$ cat config.mk
export PLATFORM = asap7
export DESIGN_NAME = cycle_sequencer
export DESIGN_NICKNAME = d
export VERILOG_FILES = /design/src/rtl/cycle_sequencer.sv
export SDC_FILE = /design/constraint.sdc
export NUM_CORES = 1
export LEC_CHECK = 0
export BUFFER_PORTS_ARGS = -buffer_cell BUFx2_ASAP7_75t_R
export CAP_MARGIN = 20
export CORE_MARGIN = 1
export CORE_UTILIZATION = 57
export CORNER = TC
export CTS_BUF_LIST = BUFx8_ASAP7_75t_R BUFx16f_ASAP7_75t_R
export DETAILED_ROUTE_END_ITERATION = 8
export GPL_TIMING_DRIVEN = 0
export PLACE_DENSITY_LB_ADDON = 0.2
export SYNTH_ARGS = -nofsm -noshare
export SYNTH_HDL_FRONTEND = slang
export SYNTH_SLANG_ARGS = --single-unit
export TNS_END_PERCENT = 50
$ cat constraint.sdc
# times in ps, capacitances in fF
create_clock -name clk -period 659 [get_ports clk]
set_clock_uncertainty 5 [all_clocks]
set_input_delay 65.9 -clock clk [delete_from_list [all_inputs] [get_ports clk]]
set_output_delay 65.9 -clock clk [all_outputs]
set_load 1 [all_outputs]
$ cat src/rtl/cycle_sequencer.sv
// Fetch/execute sequencer that owns the instruction register and feeds the control decoder.
// Latency: non-memory instruction 2 clocks, memory-class instruction 3 clocks (zero-wait memory).
// Backpressure: mem_ready stalls FETCH and the EXEC0 data cycle; a stall reaching WAIT_LIMIT parks the FSM in FAULT.
module cycle_sequencer #(
  parameter logic [7:0]  RESET_INST = 8'h00,
  parameter int unsigned WAIT_LIMIT = 15
) (
  input  logic       clk,
  input  logic       rst,
  input  logic [7:0] mem_rdata,
  input  logic       mem_ready,
  input  logic       irq,
  input  logic       cli,
  input  logic       sei,
  output logic [7:0] inst,
  output logic       cycle,
  output logic       fetch_req,
  output logic       data_req,
  output logic       exec_en,
  output logic       pc_inc,
  output logic       irq_ack,
  output logic       int_en,
  output logic       fault
);

  localparam logic [2:0] ST_FETCH = 3'd0;
  localparam logic [2:0] ST_EXEC0 = 3'd1;
  localparam logic [2:0] ST_EXEC1 = 3'd2;
  localparam logic [2:0] ST_IRQ   = 3'd3;
  localparam logic [2:0] ST_FAULT = 3'd4;

  // Counter is 8 bits wide; WAIT_LIMIT is restricted to 1..255 so it always fits.
  localparam logic [7:0] WAIT_MAX = 8'(WAIT_LIMIT);

  logic [2:0] state;
  logic [2:0] nextState;
  logic [7:0] waitCnt;
  logic [7:0] nextWaitCnt;
  logic [7:0] instReg;
  logic       cycleReg;
  logic       intEnReg;

  logic       isMemInst;
  logic       waitHit;
  logic       takeIrq;
  logic       execCommit;
  logic       live;

  assign isMemInst = instReg[7];
  // The wait that is about to be counted would reach the limit.
  assign waitHit   = (waitCnt + 8'd1) == WAIT_MAX;
  // Interrupt is only honoured if the committing instruction is not itself a CLI.
  assign takeIrq   = irq & intEnReg & ~cli;
  // Register/flag commit happens on the last execute cycle of every instruction.
  assign execCommit = ((state == ST_EXEC0) && !isMemInst) || (state == ST_EXEC1);
  // While reset is held every strobe is forced low, even though state already reads FETCH.
  assign live = ~rst;

  // Next-state and wait-counter update; leaving a state always clears the counter.
  always_comb begin
    nextState   = state;
    nextWaitCnt = 8'd0;
    case (state)
      ST_FETCH: begin
        if (mem_ready) begin
          nextState = ST_EXEC0;
        end else if (waitHit) begin
          nextState = ST_FAULT;
        end else begin
          nextWaitCnt = waitCnt + 8'd1;
        end
      end
      ST_EXEC0: begin
        if (!isMemInst) begin
          nextState = takeIrq ? ST_IRQ : ST_FETCH;
        end else if (mem_ready) begin
          nextState = ST_EXEC1;
        end else if (waitHit) begin
          nextState = ST_FAULT;
        end else begin
          nextWaitCnt = waitCnt + 8'd1;
        end
      end
      ST_EXEC1: begin
        nextState = takeIrq ? ST_IRQ : ST_FETCH;
      end
      ST_IRQ: begin
        nextState = ST_FETCH;
      end
      ST_FAULT: begin
        nextState = ST_FAULT;
      end
      default: begin
        nextState = ST_FETCH;
      end
    endcase
  end

  // State and wait counter registers.
  always_ff @(posedge clk or posedge rst) begin
    if (rst) begin
      state   <= ST_FETCH;
      waitCnt <= 8'd0;
    end else begin
      state   <= nextState;
      waitCnt <= nextWaitCnt;
    end
  end

  // Instruction register loads only when a fetch completes; held through IRQ and FAULT.
  always_ff @(posedge clk or posedge rst) begin
    if (rst) begin
      instReg <= RESET_INST;
    end else if ((state == ST_FETCH) && mem_ready) begin
      instReg <= mem_rdata;
    end
  end

  // Second-cycle flag is high exactly while in EXEC1; frozen once faulted.
  always_ff @(posedge clk or posedge rst) begin
    if (rst) begin
      cycleReg <= 1'b0;
    end else if (state != ST_FAULT) begin
      cycleReg <= (nextState == ST_EXEC1);
    end
  end

  // Interrupt-enable flag: IRQ entry clears it, otherwise commit cycles apply cli over sei.
  always_ff @(posedge clk or posedge rst) begin
    if (rst) begin
      intEnReg <= 1'b0;
    end else if (state == ST_IRQ) begin
      intEnReg <= 1'b0;
    end else if (execCommit) begin
      if (cli) begin
        intEnReg <= 1'b0;
      end else if (sei) begin
        intEnReg <= 1'b1;
      end
    end
  end

  // Moore decode of the strobes, with the two documented input qualifications.
  always_comb begin
    fetch_req = live & (state == ST_FETCH);
    data_req  = live & (state == ST_EXEC0) & isMemInst;
    exec_en   = live & execCommit;
    pc_inc    = live & (state == ST_FETCH) & mem_ready;
    irq_ack   = live & (state == ST_IRQ);
    fault     = live & (state == ST_FAULT);
  end

  assign inst   = instReg;
  assign cycle  = cycleReg;
  assign int_en = intEnReg;

endmodule

==> results.cfg, run 1 <==
[global_routing]
grtUsageTotal = 0.07762
grt_pass1_vias = 1162
grtUsagem4 = 0.03249
grt_use_m3 = 0.1640
use_m2 = 0.1664
grt_first_pass_wirelength_um = 517
top_usage_layer = M2
grt_overflow = 0
grt_max_degree = 24

[clock_network]
clk_latency_ps = 45
root_buffer = BUFx8
cts_resized = 0
cts_hold_buf = 0
htreeDepth = 1
postCtsSetupBuffers = 0
clk_pin_slew_worst_paths_ps = 15
clkSinkCount = 21
cts_buffer_depth = 2
cts_buffers = 3
tritoncts = built

[finish]
fin_util = 0.7661
final_area_um2 = 20.59
drive_above_1_share = 0.4121
fill_cells = 149
antenna_cells = 0
nNetsFinal = 180
area_delta_synth_final_pct = 29.31

[die]
die_w_um = 7.285
dieArea_um2 = 53.07
ios = 30
die_h_um = 7.285
num_rows = 19
initial_utilization = 0.5925
core-area_um2 = 26.87

[worst_setup_path]
cpPeakStageDelay_ps = 83
cp_cell_sequence = BUFx2, INVx1, AND4x1, AND2x2, BUFx2
critPathLaunchType = input port
cp_max_fo = 23
cp.required_ps = 588
cp.arrival_ps = 259
path_class = in -> out
cp-end-kind = output pin
critPathTopFamily = buffers and inverters
r2r_slack_ps = 405
crit_slowest_cell = INVx1
cp_num_buf_inv = 3
cp_common_cell = BUFx2

[synth]
yosysWarnings = 1
yosys_register_bits = 21
avgSynthCellArea_um2 = 0.1422
synth_flop_cell = DFFASRHQNx1
synth.most_common_cell = DFFASRHQNx1
synthTopCellsByArea = DFFASRHQNx1 (50%), OA21x2 (7.1%), OR2x2 (6.0%)
yosysUniqueCellTypes = 27
async_flop_share = 1.000
yosysTopAreaCellShare = 0.5000
synth_cells = 112
synth.top_cells.by_count = DFFASRHQNx1 (21), INVx1 (19), OA21x2 (11), OR2x2 (11), AND3x1 (10)
synth-seq-area-share = 0.5000
netlist_area_um2 = 15.92
yosysTopAreaCell = DFFASRHQNx1

[placed_design]
gp_congestion = 0.5222
port_buffers = 29
dp_slack_ps = 325.4
dp_hpwl_um = 239.1
placed_area_um2 = 20.02

[detailed_routing]
drc = 0
first_pass_iters = 2
viasPerCell = 5.724
via_count = 1162
drt_iter0_drc = 39
antenna_left = 0
routed_wirelength_um = 301
wl_per_cell_um = 1.483

[pwr]
power_uw = 149.8
p_int_uw = 98.44
combPwrFrac = 0.432
switching_share = 0.3429
p_leak_uw = 0.01441
power_density_nw_per_um2 = 7278
ir_drop_mv = 3.761
seqPwrFrac = 0.383
pwr-share-clk = 0.184
switchingPower_uw = 51.37

[timing]
finalHoldViolations = 0
maxSlewViolCount = 0
finalWorstSetupSlack_ps = 329.3
max_slew_margin = 0.4250
fin_crit_ps = 329.7
max_slew.worst_pin.slew_ps = 184.0
period_share = 0.5003
setup_tns_ps = 0
clock.fmax_mhz = 3033
grt_setup_unrepaired = false
setup_viol = 0

[flow_run]
cap_viol_max_count = 0

[outcome]
status = complete, no violations

[hold_path]
hp-class = in -> reg
path summary, 6_finish.rpt:
check	start	depth (start not counted)	endpoint
min reg2reg	inst[4]	2	inst[4]
max reg2reg	waitCnt[0]	4	waitCnt[7]
max	rst	5	pc_inc
min	mem_ready	2	state[1]
max in group asynchronous	rst	2	inst[3]
min in group asynchronous	rst	2	cycle
power by group through the flow:
stage	Clock (µW)	Sequential, µW	Combinational (µW)
after detailed placement	0	58.0	64.9
after global placement	0	57.6	63.3
final	27.6	57.4	64.8
after CTS	27.5	57.4	65.2
after floorplan	0	56.8	47.0
after global routing	29.3	58.1	68.5
cell usage in the layout, fill, tap and decap left out, drive strengths merged:
master	netlist	layout
XOR2	2	2
AOI21	1	1
OAI21	1	1
AO221	1	1
DFFASRHQN	21	21
OA211	1	1
OA22	1	1
AOI22	1	1
AND2	6	6
OA21	11	11
AO22	1	1
AND4	2	2
AOI211	1	1
AND3	10	10
OR3	4	4
NAND2	7	7
OR4	2	2
TIEHI	1	21
INV	21	22
OR2	11	11
OR5	2	2
BUF	1	33
NOR2	3	3
worst reg2reg max path, stage by stage, from the launching register on:
cell and delay [ps]:
DFFASRHQNx1 80, OR5x1 61, OR3x1 39, XOR2x2 37, AND2x4 18
metal layers:
layer	routed length, µm	share of wire
M7	0	0
M6	0	0
M5	8	0.027
M4	34	0.11
M3	155	0.51
M2	102	0.34
layout make-up:
cell class / instances / area, µm² / share of cell area
repair buffers: 29 / 2.114 / 0.1027
multi-input cells: 68 / 6.838 / 0.3322
well taps: 38 / 1.108 / 0.05382
flip-flops and latches: 21 / 7.961 / 0.3867
plain buffers: 1 / 0.1166 / 0.005666
inverters: 21 / 0.9623 / 0.04674
tie cells: 21 / 0.9185 / 0.04462
clock buffers: 3 / 0.5249 / 0.02550
clock inverters: 1 / 0.04374 / 0.002125
cell families after synthesis:
logic type	after synthesis	synth area share
other	1	0.002747
and+or+nand+nor	47	0.2701
AOI/OAI and AO/OA	19	0.1392
DFF	21	0.5000
xor gates and xnor gates	2	0.02015
buffers and inverters	22	0.06777
registers in the layout (all words and copies together) (netlist names):
signal,flops
cycle,1
inst,8
int_en,1
state,3
waitCnt,8
through the flow:
stage / cells / hold WS [ps]
5_1_grt: 203 / 47.03
6_report: 203 / 47.70
3_3_place_gp: 199 / 67.36
4_1_cts: 203 / 47.33
3_5_place_dp: 199 / 66.83
2_1_floorplan: 132 / 67.28
Power figures use the tool's default switching activity.
==> run 2, diff against run 1 <==
--- a/config.mk
+++ b/config.mk
@@ -8,7 +8,7 @@
 export BUFFER_PORTS_ARGS = -buffer_cell BUFx2_ASAP7_75t_R
 export CAP_MARGIN = 20
 export CORE_MARGIN = 1
-export CORE_UTILIZATION = 57
+export CORE_UTILIZATION = 48
 export CORNER = TC
 export CTS_BUF_LIST = BUFx8_ASAP7_75t_R BUFx16f_ASAP7_75t_R
 export DETAILED_ROUTE_END_ITERATION = 8
==> constraint.sdc (replaced) <==
# times in ps, capacitances in fF
create_clock -name clk -period 267 [get_ports clk]
set_clock_uncertainty 5 [all_clocks]
set_input_delay 26.7 -clock clk [delete_from_list [all_inputs] [get_ports clk]]
set_output_delay 26.7 -clock clk [all_outputs]
set_load 1 [all_outputs]
==> run 2 against run 1 <==
Net effect:
- count of clock-buffer cells in the layout unchanged
- die area is 13% higher
- cell count increased by 3.4%
- highest routed layer unchanged
==> results.cfg, run 2 (synthesized netlist as in run 1, its figures left out) <==
[worst_setup_path]
cp.arrival_ps = 233
r2r_slack_ps = 13
r2r_start = waitCnt[0]
crit_path_start = state[0]
cp-end-kind = output pin
reg2reg_depth = 4
rr_endpoint = waitCnt[7]
path_class = reg -> out
critPathLaunchType = flip-flop
cp_max_fo = 5
cp.required_ps = 235
endpoint = exec_en

[global_routing]
grt_first_pass_wirelength_um = 495
grt_max_degree = 24
grtUsageTotal = 0.06278
grt_pass1_vias = 1210
grt_overflow = 0

[detailed_routing]
drc = 0
m3WireLength_um = 147
via_count = 1174
wl_m2_um = 107
wl_m4_um = 19
first_pass_iters = 2
routed_wirelength_um = 286
highest_layer = M5
viasPerCell = 5.590
antenna_left = 0
drt_iter0_drc = 20
wl_per_cell_um = 1.362

[clock_network]
tritoncts = built
root_buffer = BUFx8
clkSinkCount = 21
clk_latency_ps = 45
cts_buffer_depth = 2
cts_buffers = 3
htreeDepth = 1
clk_pin_slew_worst_paths_ps = 16

[timing]
finalWorstSetupSlack_ps = 2.030
fin_crit_ps = 265.0
period_share = 0.9924
maxSlewViolCount = 0
finalHoldViolations = 0
max_slew_margin = 0.6934
holdWs_ps = 2.437
max_slew.worst_pin.slew_ps = 98.11
clock.fmax_mhz = 3774
setup_viol = 0
grt_setup_unrepaired = true

[finish]
nNetsFinal = 183
drive_above_1_share = 0.4405
final_common_cell = BUFx2
area_delta_synth_final_pct = 32.42
antenna_cells = 0
final_cell_mix = BUFx2 (28), DFFASRHQNx1 (21), TIEHIx1 (21), INVx1 (17)
final_area_um2 = 21.08
fill_cells = 199

[pwr]
ir_drop_mv = 12.79
p_leak_uw = 0.01504
power_density_nw_per_um2 = 18040

[die]
dieArea_um2 = 60.20
die_w_um = 7.759
initial_utilization = 0.4906
core-area_um2 = 32.46
num_rows = 21
die_h_um = 7.759
ios = 30

[placed_design]
dp_slack_ps = 5.627
placed_area_um2 = 20.14
port_buffers = 29
dp_hpwl_um = 222.6
gp_congestion = 0.4957

[flow_run]
cap_viol_max_count = 0

[outcome]
status = complete, no violations

[hold_path]
hp-class = in -> async
[run 2: changes by cell type in the layout (fill, tap and decap cells not counted)]
cell and delta:
BUFx3 +3, BUFx2 -1, BUFx6f +1, INVx1 -3
INVx2 +3
[run 2: cell type report]
cell class / count / area (µm²) / share of cell area
clock buffers: 3 / 0.5249 / 0.02490
clock inverters: 1 / 0.05832 / 0.002766
multi-input cells: 68 / 6.838 / 0.3243
tie cells: 21 / 0.9185 / 0.04357
inverters: 21 / 0.9914 / 0.04703
repair buffers: 32 / 2.449 / 0.1162
flip-flops and latches: 21 / 7.961 / 0.3776
plain buffers: 1 / 0.1166 / 0.005532
well taps: 42 / 1.225 / 0.05809
[run 2: how the worst min path moves through the flow]
| stage | startpoint | to | cells after the start |
|---|---|---|---|
| finish | rst | int_en | 2 |
| global route | rst | inst[5] | 2 |
| CTS | mem_ready | state[1] | 2 |
| detailed placement | mem_ready | state[1] | 2 |
| global placement | mem_ready | state[1] | 2 |
| floorplan | mem_ready | state[1] | 1 |
[run 2: worst max-delay path, stage by stage, from the launching register on]
cell and delay, ps:
DFFASRHQNx1 77, BUFx3 30, AND2x2 19, OA21x2 25, AND2x2 20, BUFx3 18
[run 2: power by group]
group / switching [µW] / internal (µW)
combinational: 77.9 / 94.0
sequential: 20.1 / 120
clock: 29.5 / 39.3
[run 2: timing repair]
| action | 4_1_cts | 5_1_grt |
|---|---|---|
| setup buffers | 3 | 0 |
| endpoints found under the setup margin | 1 | 2 |
| hold buffers | 0 | 0 |
| gates resized for setup | 1 | 2 |
[run 2: per-layer routing]
| metal | global-route usage | vias to the layer above |
|---|---|---|
| M1 | - | 457 |
| M2 | 0.1251 | 640 |
| M3 | 0.1412 | 58 |
| M4 | 0.02521 | 19 |
| M5 | 0.01308 | 0 |
| M6 | 0 | 0 |
| M7 | 0 | - |
[run 2: metrics by stage]
stage / total power (µW) / instances / TNS, ps / util
2_1_floorplan: 256.3 / 132 / 0 / -
6_report: 380.3 / 210 / 0 / 0.6496
3_3_place_gp: 300.3 / 203 / 0 / 0.6204
3_5_place_dp: 302.0 / 203 / 0 / 0.6204
4_1_cts: 382.4 / 210 / 0 / 0.6487
5_1_grt: 395.5 / 210 / -2.045 / 0.6496
==> run 3, diff against run 2 <==
--- a/config.mk
+++ b/config.mk
@@ -7,13 +7,15 @@
 export LEC_CHECK = 0
 export BUFFER_PORTS_ARGS = -buffer_cell BUFx2_ASAP7_75t_R
 export CAP_MARGIN = 20
+export CELL_PAD_IN_SITES_DETAIL_PLACEMENT = 0
+export CELL_PAD_IN_SITES_GLOBAL_PLACEMENT = 1
 export CORE_MARGIN = 1
-export CORE_UTILIZATION = 48
+export CORE_UTILIZATION = 38
 export CORNER = TC
 export CTS_BUF_LIST = BUFx8_ASAP7_75t_R BUFx16f_ASAP7_75t_R
 export DETAILED_ROUTE_END_ITERATION = 8
 export GPL_TIMING_DRIVEN = 0
-export PLACE_DENSITY_LB_ADDON = 0.2
+export PLACE_DENSITY = 0.76
 export SYNTH_ARGS = -nofsm -noshare
 export SYNTH_HDL_FRONTEND = slang
 export SYNTH_SLANG_ARGS = --single-unit
==> run 3 against run 2 <==
Net effect:
- utilization shrank 12 points
- via count decreased by 3.0%
- maximum frequency grew 0.67%
- non-clock buffer count fell by 1
- critical path type unchanged
==> results.cfg, run 3 (synthesized netlist as in run 1, its figures left out) <==
[placed_design]
dp_cells = 207
dp_hpwl_um = 224.3
port_buffers = 29
gp_congestion = 0.4885

[timing]
max_slew_margin = 0.7044
max_slew.worst_pin.slew_ps = 94.59
setup_viol = 0
finalHoldViolations = 0
period_share = 0.9858
grt_setup_unrepaired = true
clock.fmax_mhz = 3799
holdWs_ps = 3.630
maxSlewViolCount = 0
fin_crit_ps = 263.2

[detailed_routing]
wl_m4_um = 25
routed_wirelength_um = 288
m3WireLength_um = 132
drc = 0
viasPerCell = 5.347
drt_iter0_drc = 7
first_pass_iters = 3
wl_per_cell_um = 1.352
via_count = 1139
wl_m2_um = 113
antenna_left = 0

[worst_setup_path]
cp_max_fo = 6
cp.required_ps = 235
critPathLaunchType = flip-flop
path_class = reg -> out
cp.arrival_ps = 232
cp-end-kind = output pin

[global_routing]
grt_max_degree = 24
grt_pass1_vias = 1159
grtUsageTotal = 0.05539
grt_first_pass_wirelength_um = 492
grt_overflow = 0

[die]
die_w_um = 8.472
die_h_um = 8.472
ios = 30
initial_utilization = 0.3990
dieArea_um2 = 71.77
core-area_um2 = 39.91
num_rows = 23

[finish]
area_delta_synth_final_pct = 32.51
fill_cells = 228
final_cell_mix = BUFx2 (29), DFFASRHQNx1 (21), TIEHIx1 (21), INVx1 (17)
final_common_cell = BUFx2
antenna_cells = 0
fin_util = 0.5287
nNetsFinal = 182
drive_above_1_share = 0.4371
instances_no_fill = 213

[clock_network]
htreeDepth = 1
cts_buffers = 3
clk_latency_ps = 44
cts_buffer_depth = 2
cts_hold_buf = 0
root_buffer = BUFx8
clkSinkCount = 21
clk_pin_slew_worst_paths_ps = 15
tritoncts = built

[pwr]
p_leak_uw = 0.01487
power_density_nw_per_um2 = 17880
ir_drop_mv = 5.439

[flow_run]
cap_viol_max_count = 0

[hold_path]
hp-class = in -> async

[outcome]
status = complete, no violations
run 3: worst max-delay path, cell delays in order (launching register included):
cell and delay [ps]:
DFFASRHQNx1 79, INVx2 19, AND3x1 26, OA21x2 23
AND2x2 20, BUFx2 19
run 3: what timing repair did:
action	CTS	global route
setup buffers	2	0
resized for setup	1	1
hold endpoints to repair	0	0
setup endpoints to repair	1	3
run 3: worst paths after layout:
kind	from	to	slack (ps)	cells after the start
worst max-delay path	state[0]	exec_en	4	5
worst max register to register	waitCnt[0]	waitCnt[7]	13	4
worst min register to register	inst[3]	inst[3]	67	2
max in group asynchronous	rst	waitCnt[0]	228	2
min in group clk	mem_ready	state[1]	7	2
worst min-delay path	rst	state[1]	4	2
run 3: stage by stage:
step	total power [µW]	setup slack (ps)	instance area, µm²	setup TNS, ps
floorplan	256.3	23.14	16.80	0
detailed placement	302.0	8.472	20.25	0
finish	377.2	3.803	21.10	0
CTS	380.1	2.453	21.08	0
global route	392.2	-3.159	21.10	-4.871
global placement	300.5	8.611	20.25	0
run 3: power breakdown:
part | switching, µW | internal (µW) | total (µW)
combinational | 77.8 | 91.0 | 169
clock | 29.4 | 39.3 | 68.6
sequential | 20.2 | 120 | 140
run 3: metal layers:
metal / GRT usage / vias to the layer above / share of wire
M5: 0.01813 / 0 / 0.056
M3: 0.1112 / 52 / 0.46
M7: 0 / - / 0
M6: 0 / 0 / 0
M2: 0.1139 / 612 / 0.39
M1: - / 455 / -
M4: 0.02859 / 20 / 0.087
run 3: cell type report:
class	count	area, µm²	area share
plain buffers	1	0.1166	0.005529
clock buffers	3	0.5249	0.02488
clock inverters	1	0.05832	0.002764
inverters	21	0.9914	0.04699
multi-input cells	68	6.838	0.3241
flip-flops and latches	21	7.961	0.3773
well taps	46	1.341	0.06358
tie cells	21	0.9185	0.04354
repair buffers	31	2.347	0.1113
